**config.mk**
```make
export PLATFORM = asap7
export DESIGN_NAME = p18_field_arbiter_flat
export DESIGN_NICKNAME = d
export VERILOG_FILES = /design/src/rtl/p18_field_arbiter_if.sv /design/src/rtl/p18_field_arbiter.sv /design/src/flat_wrapper.sv
export SDC_FILE = /design/constraint.sdc
export NUM_CORES = 1
export LEC_CHECK = 0
export BUFFER_PORTS_ARGS = -buffer_cell BUFx2_ASAP7_75t_R
export CAP_MARGIN = 20
export CORE_MARGIN = 1.2
export CORE_UTILIZATION = 40
export CORNER = BC
export CTS_CLUSTER_DIAMETER = 5
export DETAILED_ROUTE_END_ITERATION = 12
export GPL_TIMING_DRIVEN = 1
export HOLD_SLACK_MARGIN = 10.0
export PLACE_DENSITY = 0.59
export SLEW_MARGIN = 10
export SYNTH_ARGS = -nofsm -noshare
export SYNTH_HDL_FRONTEND = slang
export SYNTH_SLANG_ARGS = --single-unit
```
**constraint.sdc**
```tcl
# times in ps, capacitances in fF
create_clock -name clk -period 250 [get_ports clk]
set_input_delay 37.5 -clock clk [delete_from_list [all_inputs] [get_ports clk]]
set_output_delay 37.5 -clock clk [all_outputs]
set_load 2 [all_outputs]
```
**src/rtl/p18_field_arbiter_if.sv**
```systemverilog
// Single-port playfield row-memory bus: the arbiter drives it, the RAM answers
// with read data one cycle after an enabled read.
interface p18_field_arbiter_if #(
  parameter int AW    = 5,
  parameter int WIDTH = 13
);
  logic             mem_en;
  logic             mem_we;
  logic [AW-1:0]    mem_addr;
  logic [WIDTH-1:0] mem_wdata;
  logic [WIDTH-1:0] mem_rdata;

  modport master (output mem_en, mem_we, mem_addr, mem_wdata, input mem_rdata);
  modport slave  (input mem_en, mem_we, mem_addr, mem_wdata, output mem_rdata);
endinterface

```
**src/rtl/p18_field_arbiter.sv**
```systemverilog
// Playfield memory arbiter: display reads beat the shift-up/insert engine, which
// beats game-logic access; SPI garbage lines queue in a small FIFO.
//
// state | meaning
// IDLE  | no sequence; game may access memory when the FIFO is empty
// CHK   | read row 0 (overflow probe), set r = 1
// RD    | read row r; first RD also judges row 0 for overflow
// WR    | write captured row r into row r-1, advance r or finish
// INS   | write FIFO head into the bottom row and pop
module p18_field_arbiter #(
  parameter int ROWS  = 20,
  parameter int WIDTH = 13,
  parameter int AW    = 5,
  parameter int DEPTH = 4
) (
  input  logic             clk,
  input  logic             nRst,
  input  logic             start,
  input  logic             spi_write,
  input  logic [WIDTH-1:0] spi_line,
  output logic             line_dropped,
  input  logic             disp_req,
  input  logic [AW-1:0]    disp_row,
  output logic             disp_valid,
  output logic [WIDTH-1:0] disp_data,
  input  logic             game_req,
  input  logic             game_we,
  input  logic [AW-1:0]    game_row,
  input  logic [WIDTH-1:0] game_wdata,
  output logic             game_ack,
  output logic             game_rvalid,
  output logic [WIDTH-1:0] game_rdata,
  output logic             field_overflow,
  output logic             busy,
  p18_field_arbiter_if.master mem
);
  localparam int PW = $clog2(DEPTH);
  localparam logic [2:0] IDLE = 3'd0;
  localparam logic [2:0] CHK  = 3'd1;
  localparam logic [2:0] RD   = 3'd2;
  localparam logic [2:0] WR   = 3'd3;
  localparam logic [2:0] INS  = 3'd4;
  localparam logic [AW-1:0] LAST = AW'(ROWS - 1);

  logic [2:0]       state;
  logic [AW-1:0]    r;
  logic [WIDTH-1:0] fifo_q [DEPTH];
  logic [PW-1:0]    wr_ptr, rd_ptr;
  logic [PW:0]      count;
  logic [WIDTH-1:0] hold;
  logic             hold_valid, rd_pending;
  logic             eng_go, fifo_empty, fifo_full, push, pop;
  logic [WIDTH-1:0] rd_src;
  logic             en_c, we_c;
  logic [AW-1:0]    addr_c;
  logic [WIDTH-1:0] wdata_c;

  // eng_go: the engine owns the memory this cycle (not stalled, not aborted)
  assign eng_go       = nRst & ~disp_req & ~start & (state != IDLE);
  assign fifo_empty   = (count == '0);
  assign fifo_full    = (count == (PW+1)'(DEPTH));
  assign pop          = eng_go & (state == INS);
  assign push         = nRst & ~start & spi_write & (~fifo_full | pop);
  assign line_dropped = nRst & ~start & spi_write & fifo_full & ~pop;

  // Read data survives a display stall only through the hold register
  assign rd_src         = hold_valid ? hold : mem.mem_rdata;
  assign field_overflow = eng_go & (state == RD) & (r == AW'(1)) & (rd_src != '0);
  assign busy           = (state != IDLE) | ~fifo_empty;
  assign disp_data      = mem.mem_rdata;
  assign game_rdata     = mem.mem_rdata;

  assign mem.mem_en    = en_c;
  assign mem.mem_we    = we_c;
  assign mem.mem_addr  = addr_c;
  assign mem.mem_wdata = wdata_c;

  always_comb begin
    en_c     = 1'b0;
    we_c     = 1'b0;
    addr_c   = '0;
    wdata_c  = '0;
    game_ack = 1'b0;
    if (nRst && disp_req) begin
      en_c   = 1'b1;
      addr_c = disp_row;
    end else if (nRst) begin
      if (state == IDLE) begin
        if (game_req && fifo_empty) begin
          game_ack = 1'b1;
          en_c     = 1'b1;
          we_c     = game_we;
          addr_c   = game_row;
          wdata_c  = game_wdata;
        end
      end else if (!start) begin
        en_c = 1'b1;
        case (state)
          CHK: addr_c = '0;
          RD:  addr_c = r;
          WR: begin
            we_c    = 1'b1;
            addr_c  = r - AW'(1);
            wdata_c = rd_src;
          end
          INS: begin
            we_c    = 1'b1;
            addr_c  = LAST;
            wdata_c = fifo_q[rd_ptr];
          end
          default: en_c = 1'b0;
        endcase
      end
    end
  end

  always_ff @(posedge clk) begin
    if (!nRst) begin
      state       <= IDLE;
      r           <= '0;
      wr_ptr      <= '0;
      rd_ptr      <= '0;
      count       <= '0;
      hold        <= '0;
      hold_valid  <= 1'b0;
      rd_pending  <= 1'b0;
      disp_valid  <= 1'b0;
      game_rvalid <= 1'b0;
    end else begin
      disp_valid  <= disp_req;
      game_rvalid <= game_ack & ~game_we;
      rd_pending  <= eng_go & ((state == CHK) | (state == RD));
      if (start) begin
        state      <= IDLE;
        r          <= '0;
        hold_valid <= 1'b0;
        wr_ptr     <= '0;
        rd_ptr     <= '0;
        count      <= '0;
      end else begin
        if (rd_pending && disp_req) begin
          hold       <= mem.mem_rdata;
          hold_valid <= 1'b1;
        end else if (eng_go) begin
          hold_valid <= 1'b0;
        end
        if (push) begin
          fifo_q[wr_ptr] <= spi_line;
          wr_ptr         <= wr_ptr + 1'b1;
        end
        if (pop) rd_ptr <= rd_ptr + 1'b1;
        if (push && !pop) count <= count + 1'b1;
        else if (pop && !push) count <= count - 1'b1;
        case (state)
          IDLE: if (!fifo_empty) state <= CHK;
          CHK: if (eng_go) begin
            r     <= AW'(1);
            state <= RD;
          end
          RD: if (eng_go) state <= WR;
          WR: if (eng_go) begin
            if (r == LAST) state <= INS;
            else begin
              r     <= r + 1'b1;
              state <= RD;
            end
          end
          INS: if (eng_go) state <= IDLE;
          default: state <= IDLE;
        endcase
      end
    end
  end
endmodule

```
**src/flat_wrapper.sv**
```systemverilog
// flat-port wrapper written by rule: the top's interface ports become plain ports
module p18_field_arbiter_flat 
#(
  parameter int ROWS  = 20,
  parameter int WIDTH = 13,
  parameter int AW    = 5,
  parameter int DEPTH = 4
)
  (clk, nRst, start, spi_write, spi_line, line_dropped, disp_req, disp_row, disp_valid, disp_data, game_req, game_we, game_row, game_wdata, game_ack, game_rvalid, game_rdata, field_overflow, busy, mem_mem_en, mem_mem_we, mem_mem_addr, mem_mem_wdata, mem_mem_rdata);
  p18_field_arbiter_if #(.AW(AW), .WIDTH(WIDTH)) mem_i ();
  input  logic clk;
  input  logic nRst;
  input  logic start;
  input  logic spi_write;
  input  logic [WIDTH-1:0] spi_line;
  output logic line_dropped;
  input  logic disp_req;
  input  logic [AW-1:0] disp_row;
  output logic disp_valid;
  output logic [WIDTH-1:0] disp_data;
  input  logic game_req;
  input  logic game_we;
  input  logic [AW-1:0] game_row;
  input  logic [WIDTH-1:0] game_wdata;
  output logic game_ack;
  output logic game_rvalid;
  output logic [WIDTH-1:0] game_rdata;
  output logic field_overflow;
  output logic busy;
  output wire logic [$bits(mem_i.mem_en)-1:0] mem_mem_en;
  output wire logic [$bits(mem_i.mem_we)-1:0] mem_mem_we;
  output wire logic [$bits(mem_i.mem_addr)-1:0] mem_mem_addr;
  output wire logic [$bits(mem_i.mem_wdata)-1:0] mem_mem_wdata;
  input wire logic [$bits(mem_i.mem_rdata)-1:0] mem_mem_rdata;
  assign mem_mem_en = mem_i.mem_en;
  assign mem_mem_we = mem_i.mem_we;
  assign mem_mem_addr = mem_i.mem_addr;
  assign mem_mem_wdata = mem_i.mem_wdata;
  assign mem_i.mem_rdata = mem_mem_rdata;
  p18_field_arbiter #(.ROWS(ROWS), .WIDTH(WIDTH), .AW(AW), .DEPTH(DEPTH)) u_core (.clk(clk), .nRst(nRst), .start(start), .spi_write(spi_write), .spi_line(spi_line), .line_dropped(line_dropped), .disp_req(disp_req), .disp_row(disp_row), .disp_valid(disp_valid), .disp_data(disp_data), .game_req(game_req), .game_we(game_we), .game_row(game_row), .game_wdata(game_wdata), .game_ack(game_ack), .game_rvalid(game_rvalid), .game_rdata(game_rdata), .field_overflow(field_overflow), .busy(busy), .mem(mem_i));
endmodule
```
# ---- Yosys cells after proc, flatten, opt, wreduce, memory -nomap -nowiden
# Memories as Yosys holds them, arrays and structs flattened. A register that Yosys moved wholly into a read port is not among the register bits.
# Index checks and enable logic that the tools add are counted.
dict set report op_classes {
  n_addsub 6
  n_eq_ne 13
  n_mux 49
  bitwise_logic 24
  n_reduce_logical 20
}
# op count
set op_table {}
lappend op_table {{$mux W13} 6}
lappend op_table {{$mux W5} 8}
lappend op_table {{$pmux W13 S2} 1}
lappend op_table {{$mux W3} 8}
lappend op_table {{$mux W1} 21}
lappend op_table {{$pmux W3 S5} 1}
lappend op_table {{$pmux W5 S3} 1}
lappend op_table {{$and A1 B1 Y1} 14}
lappend op_table {{$reduce_bool A13 Y1} 1}
lappend op_table {{$pmux W5 S2} 1}
lappend op_table {{$ne A2 B1 Y1 const B} 4}
lappend op_table {{$not A1 Y1} 7}
lappend op_table {{$eq A3 B2 Y1 const B} 2}
lappend op_table {{$eq A3 B3 Y1 const B} 2}
lappend op_table {{$logic_not A3 Y1} 2}
lappend op_table {{$reduce_bool A2 Y1} 3}
lappend op_table {{$add A5 B1 Y5 const B} 1}
lappend op_table {{$eq A5 B1 Y1 const B} 1}
lappend op_table {{$eq A5 B5 Y1 const B} 1}
lappend op_table {{$logic_and A1 B1 Y1} 5}
lappend op_table {{$reduce_and A5 Y1} 1}
lappend op_table {{$sub A5 B1 Y5 const B} 1}
lappend op_table {{$add A2 B1 Y2 const B} 2}
lappend op_table {{$mux W2} 2}
lappend op_table {{other kinds (11)} 16}
dict set report word_totals {
  register_bits 32
  ramBits 52
  in_bits 56
  out_inout_bits 52
  elab_cells 123
  mem_count 1
}
# memory words width rd rd_ports_with_merged_regs write_ports line
set mem_list {}
lappend mem_list {u_core.fifo_q 4 13 1 1 1 p18_field_arbiter.sv:47} ;# logic [WIDTH-1:0] fifo_q [DEPTH];

# ---- Logic depth before layout (Yosys ltp)
# Gate-level depths: netlist (run 1).
dict set report logic_depth {
  ltp_word 11
  depth_mapped 8
  depth_no_buf 5
}

# ---- Worst setup path before layout (run 1)
# No wires, ideal clock.
dict set report synth_path {
  kind {register to output}
  from {register u_core.state[2]}
  to {output mem_mem_addr[3]}
  t_arrival_ps 178.8
  required_time_ps 212.5
  path_slack_ps 33.7
  stages_incl_launch_ff 8
  n_path_buf 2
  path_cell_list {DFFHQNx1 BUFx6f AND4x1 AND3x1 AND3x1 BUFx3 AO32x1 AO21x2}
}
dict set report synth_via {
  elab_chain_cells 6
  word_cells_on_any_way 9
  cone_classes {eq/ne: 3; mux: 5; reduce/logical: 1}
}
# element line
set synth_lines {}
lappend synth_lines {{start, declared} p18_field_arbiter.sv:45} ;# logic [2:0] state;
lappend synth_lines {{start signal, assigned} p18_field_arbiter.sv:119} ;# state <= IDLE;
lappend synth_lines {{start signal, assigned} p18_field_arbiter.sv:134} ;# state <= IDLE;
lappend synth_lines {{start signal, assigned} p18_field_arbiter.sv:155} ;# IDLE: if (!fifo_empty) state <= CHK;
lappend synth_lines {{$eq A3 B3 Y1 / $eq A3 B2 Y1 (equally long branches)} p18_field_arbiter.sv:98} ;# case (state)
lappend synth_lines {{$pmux W5 S3} p18_field_arbiter.sv:98}
lappend synth_lines {{$mux W5} p18_field_arbiter.sv:96} ;# end else if (!start) begin
lappend synth_lines {{$mux W5 *} p18_field_arbiter.sv:88} ;# if (state == IDLE) begin
lappend synth_lines {{$mux W5 *} p18_field_arbiter.sv:87} ;# end else if (nRst) begin
lappend synth_lines {{$mux W5 *} p18_field_arbiter.sv:84} ;# if (nRst && disp_req) begin
lappend synth_lines {{end, declared} flat_wrapper.sv:32} ;# output wire logic [$bits(mem_i.mem_addr)-1:0] mem_mem_addr;
# Mark *: on every way between the ends. The rest lies on a longest branch, timed or not.

# ---- Final worst setup path (run 1)
dict set report layout_path {
  from {register u_core.hold_valid}
  to {output field_overflow}
}
dict set report layout_via {
  elab_chain_cells 3
}
# element line
set layout_lines {}
lappend layout_lines {{start, declared} p18_field_arbiter.sv:51} ;# logic hold_valid, rd_pending;
lappend layout_lines {{start signal, assigned} p18_field_arbiter.sv:125} ;# hold_valid <= 1'b0;
lappend layout_lines {{start signal, assigned} p18_field_arbiter.sv:136} ;# hold_valid <= 1'b0;
lappend layout_lines {{start signal, assigned} p18_field_arbiter.sv:143} ;# hold_valid <= 1'b1;
lappend layout_lines {{$mux W13} p18_field_arbiter.sv:67} ;# assign rd_src = hold_valid ? hold : mem.mem_rdata;
lappend layout_lines {{$reduce_bool A13 Y1} p18_field_arbiter.sv:68} ;# assign field_overflow = eng_go & (state == RD) & (r == AW'(1)) & (rd_src != '0);
lappend layout_lines {{$and A1 B1 Y1} p18_field_arbiter.sv:68}
lappend layout_lines {{end, declared} flat_wrapper.sv:28} ;# output logic field_overflow;
# Every way passes these cells.

==> results of run 1 <==
report_power, final:
group | total, uW | internal (uW) | switching [uW]
Clock | 395 | 167 | 228
Sequential | 628 | 590 | 37.9
Combinational | 260 | 162 | 97.5
Total | 1280 | 920 | 363
through the flow:
stage	util	instances	hold WS [ps]	TNS (ps)	setup WS (ps)
finish	0.501	784	13.7	-220	-14.8
detailed placement	0.451	717	44.8	0	16.8
CTS	0.498	782	12.7	-215	-13.9
global route	0.501	784	12.0	-391	-22.0
global placement	0.451	717	44.9	0	19.1
floorplan	-	559	42.4	0	33.7
registers in the layout (all words and copies together) (netlist names), 2 cells and up, named ones only:
signal	count
u_core.r	5
u_core.state	3
u_core.wr_ptr	2
u_core.rd_ptr	2
u_core.fifo_q	52
u_core.hold	13
u_core.count	3
kinds of logic (layout without fill, tap and decap cells):
logic type,count (synthesis),count (layout),synth area share
flip-flops,86,86,0.356
AND/OR/NAND/NOR,184,184,0.237
buffers and inverters,108,237,0.112
AO/OA/AOI/OAI,169,169,0.267
XOR/XNOR,12,12,0.0273
per-layer routing:
metal / wire [um] / GRT usage / vias to the layer above
M7: 0 / 0 / -
M3: 680 / 0.137 / 269
M5: 46 / 0.0197 / 0
M4: 124 / 0.0226 / 46
M2: 685 / 0.186 / 2859
M6: 0 / 0 / 0
M1: - / - / 2152
synthesized netlist by cell type:
master,n,area share
AND2x2,21,0.026
AND3x1,15,0.019
AND4x1,5,0.0072
AND5x1,2,0.0033
AND5x2,1,0.0041
AO21x1,16,0.020
AO21x2,1,0.0014
AO221x1,14,0.029
AO222x2,3,0.0075
AO22x1,1,0.0019
AO32x1,4,0.0066
AOI211x1,2,0.0050
AOI22x1,1,0.0021
BUFx12f,3,0.011
BUFx2,48,0.050
BUFx3,4,0.0050
BUFx4f,4,0.0066
BUFx6f,6,0.012
DFFHQNx1,86,0.36
INVx1,40,0.025
INVx2,3,0.0025
NAND2x1,107,0.13
NOR2x1,9,0.011
OA211x2,40,0.066
OA21x2,82,0.12
OAI21x1,4,0.0066
OAI22x1,1,0.0021
OR2x2,4,0.0050
OR3x1,9,0.011
OR4x1,3,0.0043
OR5x1,8,0.013
XNOR2x2,10,0.023
XOR2x2,2,0.0046
final timing paths:
kind,startpoint,endpoint,slack (ps),cells past startpoint
max,u_core.hold_valid,field_overflow,-15,8
max reg2reg,u_core.state[0],u_core.fifo_q[0][12],22,9
min reg2reg,u_core.rd_pending,u_core.hold_valid,45,2
min,spi_line[8],u_core.fifo_q[0][8],14,3
what timing repair did:
item | 4_1_cts | 5_1_grt
gates cloned | 3 | 1
hold endpoints to repair | 67 | 0
pin swaps | 10 | 6
hold buffers | 29 | 0
resized for setup | 54 | 10
setup endpoints to repair | 23 | 22
setup buffers | 17 | 2
critical path, delay by kind of cell (launching register included):
| kind | cells | cell delay (ps) |
|---|---|---|
| flip-flops | 1 | 43 |
| AND/OR/NAND/NOR | 2 | 39 |
| AO/OA/AOI/OAI | 2 | 31 |
| buffers and inverters | 4 | 62 |
cell type report:
class | instances | area, um^2
repair buffers | 178 | 15.1
inverters | 43 | 2.03
clock inverters | 6 | 1.21
multi-input cells | 365 | 38.1
well taps | 96 | 2.80
clock buffers | 10 | 1.36
flip-flops and latches | 86 | 25.1
fillers | 895 | 85.2
==> impl_metrics.env, run 1 <==
export IMPL_clk_path_buf_depth=2
export IMPL_slew_headroom=0.789
export IMPL_clkTransAtPathRegs_ps=24
export IMPL_final_nets=739
export IMPL_skew_ps=3.53
export IMPL_netlist_area_um2=70.4
export IMPL_dr_pass1_iters=4
export IMPL_clockRootBuffer="BUFx4"
export IMPL_path_class="flop to output port"
export IMPL_setup_viol=21
export IMPL_grt_pass1_vias=4766
export IMPL_final_cell_mix="BUFx2 (114), NAND2x1 (105), DFFHQNx1 (86)"
export IMPL_htree_num_levels=3
export IMPL_min_path_type="input port to flop"
export IMPL_diodes=0
export IMPL_ir_drop_mv=4.65
export IMPL_critPathSlowestCell="DFFHQNx1"
export IMPL_drive_above_1_share=0.539
export IMPL_overflow=0
export IMPL_crit_path_max_incr_delay_ps=43
export IMPL_grt_max_degree=53
export IMPL_leakage_uw=0.0604
export IMPL_stdcell_area_um2=85.6
export IMPL_finalCritPeriodShare=1.06
export IMPL_syn_to_final_growth_pct=21.6
export IMPL_cp_start_kind="flop"
export IMPL_gp_congestion=0.554
export IMPL_insertion_delay_ps=50
export IMPL_wirelength_um=1540
export IMPL_fmax_mhz=3780
export IMPL_power_uw=1280
export IMPL_synth_seq_cells=86
export IMPL_vias=5326
export IMPL_die_h_um=15.7
export IMPL_outcome="finished, violations left"
export IMPL_synth_seq_area_share=0.356
export IMPL_synth_yosys_warnings=1
export IMPL_worst_pin_slew_ps=67.6
export IMPL_via_per_inst=6.79
export IMPL_maxCapViolCount=0
export IMPL_io_buffers=107
export IMPL_coreArea_um2=171
export IMPL_die_area_um2=245
export IMPL_worstPathArrival_ps=227
export IMPL_hold_viol=0
export IMPL_track_usage=0.0750
export IMPL_rsz0062_at_grt="yes"
export IMPL_cts_buffers_inserted=9
export IMPL_num_io_pins=108
export IMPL_drc=0
export IMPL_avgSynthCellArea_um2=0.126
export IMPL_syn_num_nets=615
export IMPL_clock_sinks=86
export IMPL_path_max_fanout=8
export IMPL_dieWidth_um=15.7
export IMPL_layout_min_cycle_time_ps=265
export IMPL_layout_commonest_cell="BUFx2"
export IMPL_violations="setup timing"
export IMPL_cts_tree="built"
export IMPL_ant_nets=0
export IMPL_maxSlewViolCount=0
export IMPL_path_cells="INVx2, BUFx6f, BUFx6f, NAND2x2, OA21x2, OR5x1, OA21x2, BUFx3"
export IMPL_initial_utilization=0.412
export IMPL_crit_path_end_kind="output port"
export IMPL_drt_iter0_markers=109
export IMPL_wl_per_cell_um=1.96
export IMPL_synth_cell_types=33
export IMPL_fin_ws_ps=-14.8
export IMPL_cp_required_ps=213
export IMPL_core_rowCount=48
export IMPL_dp_hpwl_um=1070
export IMPL_synthCells=559
export IMPL_power_density_nw_per_um2=15000
export IMPL_grt_pass1_wl_um=2360
export IMPL_place_area_um2=77.1
Note: power is estimated with default switching activity, not from simulation.
==> run 2: changes to the inputs <==
Settings changed: PLACE_DENSITY 0.59 to not set.
==> run 2 against run 1 <==
Combinational power fell by 2%. First-iteration DRC count rose by 6.4%. Core utilization shrank 1.0 points. Flip-flop and latch count stayed put. Highest routed layer unchanged. Setup slack got worse by 0.82 ps. Critical path depth down 2. Largest cell class unchanged. Clock-buffer cell count did not move. Routed wire length rose by 0.13%. Clock skew grew 0.055 ps. The run still ends with setup timing unresolved. Critical path type unchanged. Die area stayed put. Power fell by 5.6%.
==> impl_metrics.env, run 2 (synthesis gave the netlist of run 1 again) <==
export IMPL_htree_num_levels=3
export IMPL_utilization=0.491
export IMPL_hold_viol=0
export IMPL_overflow=0
export IMPL_reg_largest_list="u_core.fifo_q (52), u_core.hold (13), u_core.r (5)"
export IMPL_vias=5321
export IMPL_fmax_mhz=3760
export IMPL_r2r_end="u_core.fifo_q[2][7]"
export IMPL_largest_register="u_core.fifo_q"
export IMPL_layout_commonest_cell="BUFx2"
export IMPL_largest_reg_flops=52
export IMPL_insertion_delay_ps=49
export IMPL_cts_tree="built"
export IMPL_drt_iter0_markers=116
export IMPL_worst_pin_slew_ps=64.8
export IMPL_crit_path_end_kind="output port"
export IMPL_gp_congestion=0.564
export IMPL_r2r_cells=8
export IMPL_num_io_pins=108
export IMPL_stdcell_area_um2=83.9
export IMPL_initial_utilization=0.412
export IMPL_final_nets=732
export IMPL_wl_per_cell_um=1.98
export IMPL_diodes=0
export IMPL_maxCapViolCount=0
export IMPL_path_max_fanout=9
export IMPL_clkTransAtPathRegs_ps=23
export IMPL_startpoint="u_core.state[2]"
export IMPL_syn_to_final_growth_pct=19.1
export IMPL_ir_drop_mv=3.90
export IMPL_min_path_type="input port to flop"
export IMPL_core_rowCount=48
export IMPL_die_h_um=15.7
export IMPL_fin_ws_ps=-15.7
export IMPL_dp_hpwl_um=1110
export IMPL_rsz0062_at_grt="yes"
export IMPL_path_class="flop to output port"
export IMPL_cp_start_kind="flop"
export IMPL_final_cells=777
export IMPL_power_uw=1210
export IMPL_finalCritPeriodShare=1.06
export IMPL_drive_above_1_share=0.529
export IMPL_n_fill_cell=885
export IMPL_outcome="finished, violations left"
export IMPL_dp_cells=719
export IMPL_setup_tns_final_ps=-222
export IMPL_slew_headroom=0.798
export IMPL_crit_end="mem_mem_wdata[7]"
export IMPL_wirelength_um=1540
export IMPL_track_usage=0.0760
export IMPL_clk_path_buf_depth=2
export IMPL_coreArea_um2=171
export IMPL_dieWidth_um=15.7
export IMPL_place_area_um2=77.3
export IMPL_final_cell_mix="BUFx2 (117), NAND2x1 (107), DFFHQNx1 (86)"
export IMPL_regToRegStartpoint="u_core.state[0]"
export IMPL_io_buffers=107
export IMPL_grt_pass1_vias=4938
export IMPL_leakage_uw=0.0579
export IMPL_ant_nets=0
export IMPL_maxSlewViolCount=0
export IMPL_worstPathArrival_ps=228
export IMPL_cp_required_ps=213
export IMPL_violations="setup timing"
export IMPL_cts_buffers_inserted=9
export IMPL_layout_min_cycle_time_ps=266
export IMPL_dr_pass1_iters=4
export IMPL_die_area_um2=245
export IMPL_clockRootBuffer="BUFx4"
export IMPL_via_per_inst=6.85
export IMPL_grt_max_degree=53
export IMPL_regToRegSetupSlack_ps=31
export IMPL_power_density_nw_per_um2=14400
export IMPL_setup_viol=19
export IMPL_clock_sinks=86
export IMPL_skew_ps=3.59
export IMPL_drc=0
export IMPL_grt_pass1_wl_um=2420
-- run 2: layout make-up --
| type | count | area [um^2] | area share |
|---|---|---|---|
| multi-input cells | 365 | 37.9 | 0.451 |
| inverters | 43 | 2.01 | 0.0240 |
| clock inverters | 6 | 1.06 | 0.0127 |
| repair buffers | 171 | 14.0 | 0.167 |
| clock buffers | 10 | 1.04 | 0.0123 |
| well taps | 96 | 2.80 | 0.0334 |
| flip-flops and latches | 86 | 25.1 | 0.299 |
-- run 2: routing by layer --
metal	share of wire	track usage	wire length, um	vias to the layer above
M7	0	0	0	-
M6	0	0	0	0
M5	0.037	0.0269	57	0
M4	0.075	0.0186	115	52
M3	0.44	0.139	682	260
M2	0.44	0.186	683	2871
M1	-	-	-	2138
-- run 2: how the worst min path moves through the flow --
stage	slack (ps)	cells after the start	endpoint	start
floorplan	42	2	u_core.count[2]	nRst
global placement	45	2	u_core.fifo_q[2][4]	u_core.fifo_q[2][4]
detailed placement	45	2	u_core.fifo_q[2][0]	u_core.fifo_q[2][0]
CTS	10	2	u_core.hold[2]	mem_mem_rdata[2]
global route	12	3	u_core.fifo_q[1][8]	spi_line[8]
finish	15	3	u_core.fifo_q[3][8]	spi_line[8]
-- run 2: timing repair --
action,in CTS,in global routing
hold buffers,27,2
cloned,1,0
hold endpoints to repair,65,2
setup buffers,11,2
gates resized for setup,38,8
pin swaps,10,8
endpoints found under the setup margin,22,22
-- run 2: metrics by stage --
step                      setup slack, ps  hold slack, ps
after floorplan                      33.7            42.4
after global placement               17.6            44.9
after detailed placement             16.5            44.8
after CTS                           -17.3            10.5
after global routing                -23.0            12.0
final                               -15.7            14.9
-- run 2: report_power, final --
part	internal [uW]	switching, uW
registers	590	38.7
logic	160	96.2
clock network	118	208
-- run 2: critical path: stages (launching register included) --
cell and delay, ps:
DFFHQNx1 45, AND4x1 27, AND3x1 23, AND3x4 25
BUFx6f 16, AO221x1 22, BUFx3 14
==> run 3: changes to the inputs <==
Settings changed: ABC_AREA set to 1, CELL_PAD_IN_SITES_DETAIL_PLACEMENT set to 0, CELL_PAD_IN_SITES_GLOBAL_PLACEMENT set to 2, CORE_UTILIZATION 40 to 36, PLACE_DENSITY_LB_ADDON set to 0.1.
==> run 3 against run 2 <==
The run still ends with setup timing unresolved. Largest power group unchanged. Worst hold slack better by 2.3 ps. Sequential power down 9.9%. Setup slack improved by 3.3 ps. Clock power rose by 14%. Largest cell class unchanged. Sequential share of layout area shrank 3.2 points. Routed wire length grew 18%. Global-route usage is essentially flat.
==> impl_metrics.env, run 3 <==
export IMPL_netlist_area_um2=77.2
export IMPL_skew_ps=3.52
export IMPL_clk_path_buf_depth=2
export IMPL_core_rowCount=53
export IMPL_internal_power_uw=800
export IMPL_violations="setup timing"
export IMPL_leakage_uw=0.0651
export IMPL_die_area_um2=291
export IMPL_grt_pass1_vias=5493
export IMPL_clockRootBuffer="BUFx4"
export IMPL_clkTransAtPathRegs_ps=22
export IMPL_path_class="flop to output port"
export IMPL_cts_tree="built"
export IMPL_cp_start_kind="flop"
export IMPL_diodes=0
export IMPL_place_area_um2=85.8
export IMPL_vias=5870
export IMPL_synth_area_leaders="DFFHQNx1 (32%), NAND2x1 (11%), OAI21x1 (9.7%)"
export IMPL_setup_viol=21
export IMPL_htree_num_levels=3
export IMPL_clock_sinks=86
export IMPL_rsz0062_at_grt="yes"
export IMPL_fin_ws_ps=-12.4
export IMPL_grt_max_degree=27
export IMPL_synth_compound_area_frac=0.304
export IMPL_fmax_mhz=3810
export IMPL_syn_to_final_growth_pct=22.1
export IMPL_wirelength_um=1810
export IMPL_dp_hpwl_um=1360
export IMPL_dieWidth_um=17.0
export IMPL_crit_path_end_kind="output port"
export IMPL_synth_commonest_cells="INVx1 (121), NAND2x1 (101), DFFHQNx1 (86)"
export IMPL_maxCapViolCount=0
export IMPL_power_frac_clock=0.327
export IMPL_drt_m2_wl_um=831
export IMPL_synth_seq_area_share=0.325
export IMPL_final_nets=861
export IMPL_power_frac_comb=0.175
export IMPL_post_place_ws_ps=10.9
export IMPL_largest_register="u_core.fifo_q"
export IMPL_layout_min_cycle_time_ps=262
export IMPL_route_m4_wl_um=116
export IMPL_syn_num_nets=719
export IMPL_synthFlopType="DFFHQNx1"
export IMPL_gp_congestion=0.554
export IMPL_min_path_type="input port to flop"
export IMPL_die_h_um=17.0
export IMPL_outcome="finished, violations left"
export IMPL_finalCritPeriodShare=1.05
export IMPL_track_usage=0.0759
export IMPL_worstPathArrival_ps=225
export IMPL_via_per_inst=6.41
export IMPL_insertion_delay_ps=50
export IMPL_grt_pass1_wl_um=2770
export IMPL_synth_comb_area_leader="compound AO/OA/AOI/OAI gates"
export IMPL_dr_pass1_iters=4
export IMPL_synth_top_cell_area_share=0.325
export IMPL_synth_yosys_warnings=1
export IMPL_synth_simple_area_share=0.229
export IMPL_io_buffers=107
export IMPL_layout_commonest_cell="BUFx2"
export IMPL_switching_share=0.297
export IMPL_avgSynthCellArea_um2=0.117
export IMPL_wl_per_cell_um=1.98
export IMPL_cts_buffers_inserted=9
export IMPL_overflow=0
export IMPL_final_cell_mix="BUFx2 (130), INVx1 (116), NAND2x1 (95)"
export IMPL_yosys_area_share_xor_xnor=0.00623
export IMPL_drive_above_1_share=0.406
export IMPL_ir_drop_mv=3.89
export IMPL_synthArstFlopShare=0
export IMPL_stdcell_area_um2=94.3
export IMPL_maxSlewViolCount=0
export IMPL_ant_nets=0
export IMPL_p_switching_uw=337
export IMPL_initial_utilization=0.370
export IMPL_synthAdderAreaFrac=0
export IMPL_drc=0
export IMPL_sequentialPowerShare=0.498
export IMPL_dr_wl_m3_um=801
export IMPL_reg_largest_list="u_core.fifo_q (52), u_core.hold (13), u_core.r (5)"
export IMPL_largest_reg_flops=52
export IMPL_synth_cell_types=35
export IMPL_hold_viol=0
export IMPL_synth_seq_cells=86
export IMPL_coreArea_um2=209
export IMPL_cp_required_ps=213
export IMPL_power_density_nw_per_um2=12100
export IMPL_synthCells=663
export IMPL_worst_pin_slew_ps=71.7
export IMPL_synth_top_area_cell="DFFHQNx1"
export IMPL_synth_most_common_cell="INVx1"
export IMPL_drt_iter0_markers=96
export IMPL_power_uw=1140
export IMPL_path_max_fanout=4
export IMPL_num_io_pins=108
export IMPL_slew_headroom=0.776
## run 3: logic make-up (layout without fill, tap and decap cells)
family / count (synthesis) / in the layout
AOI/OAI and AO/OA: 208 / 208
xor gates and xnor gates: 3 / 3
buffers and inverters: 182 / 329
DFF: 86 / 86
and+or+nand+nor: 184 / 184
## run 3: timing repair
action / in CTS / in global routing
setup buffers: 15 / 10
endpoints found under the setup margin: 23 / 33
hold endpoints to repair: 66 / 0
gates resized for setup: 31 / 17
pin swaps: 6 / 11
gates cloned: 3 / 0
hold buffers: 28 / 0
## run 3: cell type report
cell class	instances	area (um^2)
Clock buffer	10	1.36
Clock inverter	6	1.01
Fill cell	1126	114
Inverter	123	5.57
Multi-Input combinational cell	395	42.5
Sequential cell	86	25.2
Tap cell	106	3.09
Timing Repair Buffer	188	15.5
Timing Repair inverter	2	0.160
## run 3: power groups by stage
stage               clock network (uW)  logic [uW]  registers, uW
finish                             372         199            567
global route                       394         210            568
CTS                                380         198            567
detailed placement                   0         184            588
global placement                     0         183            588
floorplan                            0         141            587
## run 3: layer usage
layer / track usage / share of wire
M3: 0.140 / 0.44
M5: 0.0252 / 0.035
M7: 0 / 0
M2: 0.189 / 0.46
M4: 0.0171 / 0.064
M6: 0 / 0
## run 3: final timing paths
kind,start,end,slack (ps),cells past startpoint
max,u_core.state[2],mem_mem_addr[4],-12,7
min reg2reg,u_core.rd_ptr[1],flop,43,1
max reg2reg,u_core.state[0],u_core.fifo_q[3][8],3,12
min,game_we,u_core.game_rvalid,17,4
## run 3: worst max-delay path, stage by stage (launching register included)
cell and delay (ps):
DFFHQNx2 52, AND2x2 21, AND4x1 26, AND3x4 27, BUFx3 17, AOI21x1 8, NAND2x1 7, BUFx2 16
## run 3: metrics by stage
step | std cells | hold slack, ps | TNS [ps] | util
2_1_floorplan | 663 | 33.9 | 0 | -
3_3_place_gp | 844 | 42.6 | 0 | 0.411
3_5_place_dp | 844 | 43.2 | 0 | 0.411
4_1_cts | 906 | 15.2 | -247 | 0.444
5_1_grt | 916 | 15.0 | -328 | 0.452
6_report | 916 | 17.2 | -159 | 0.452
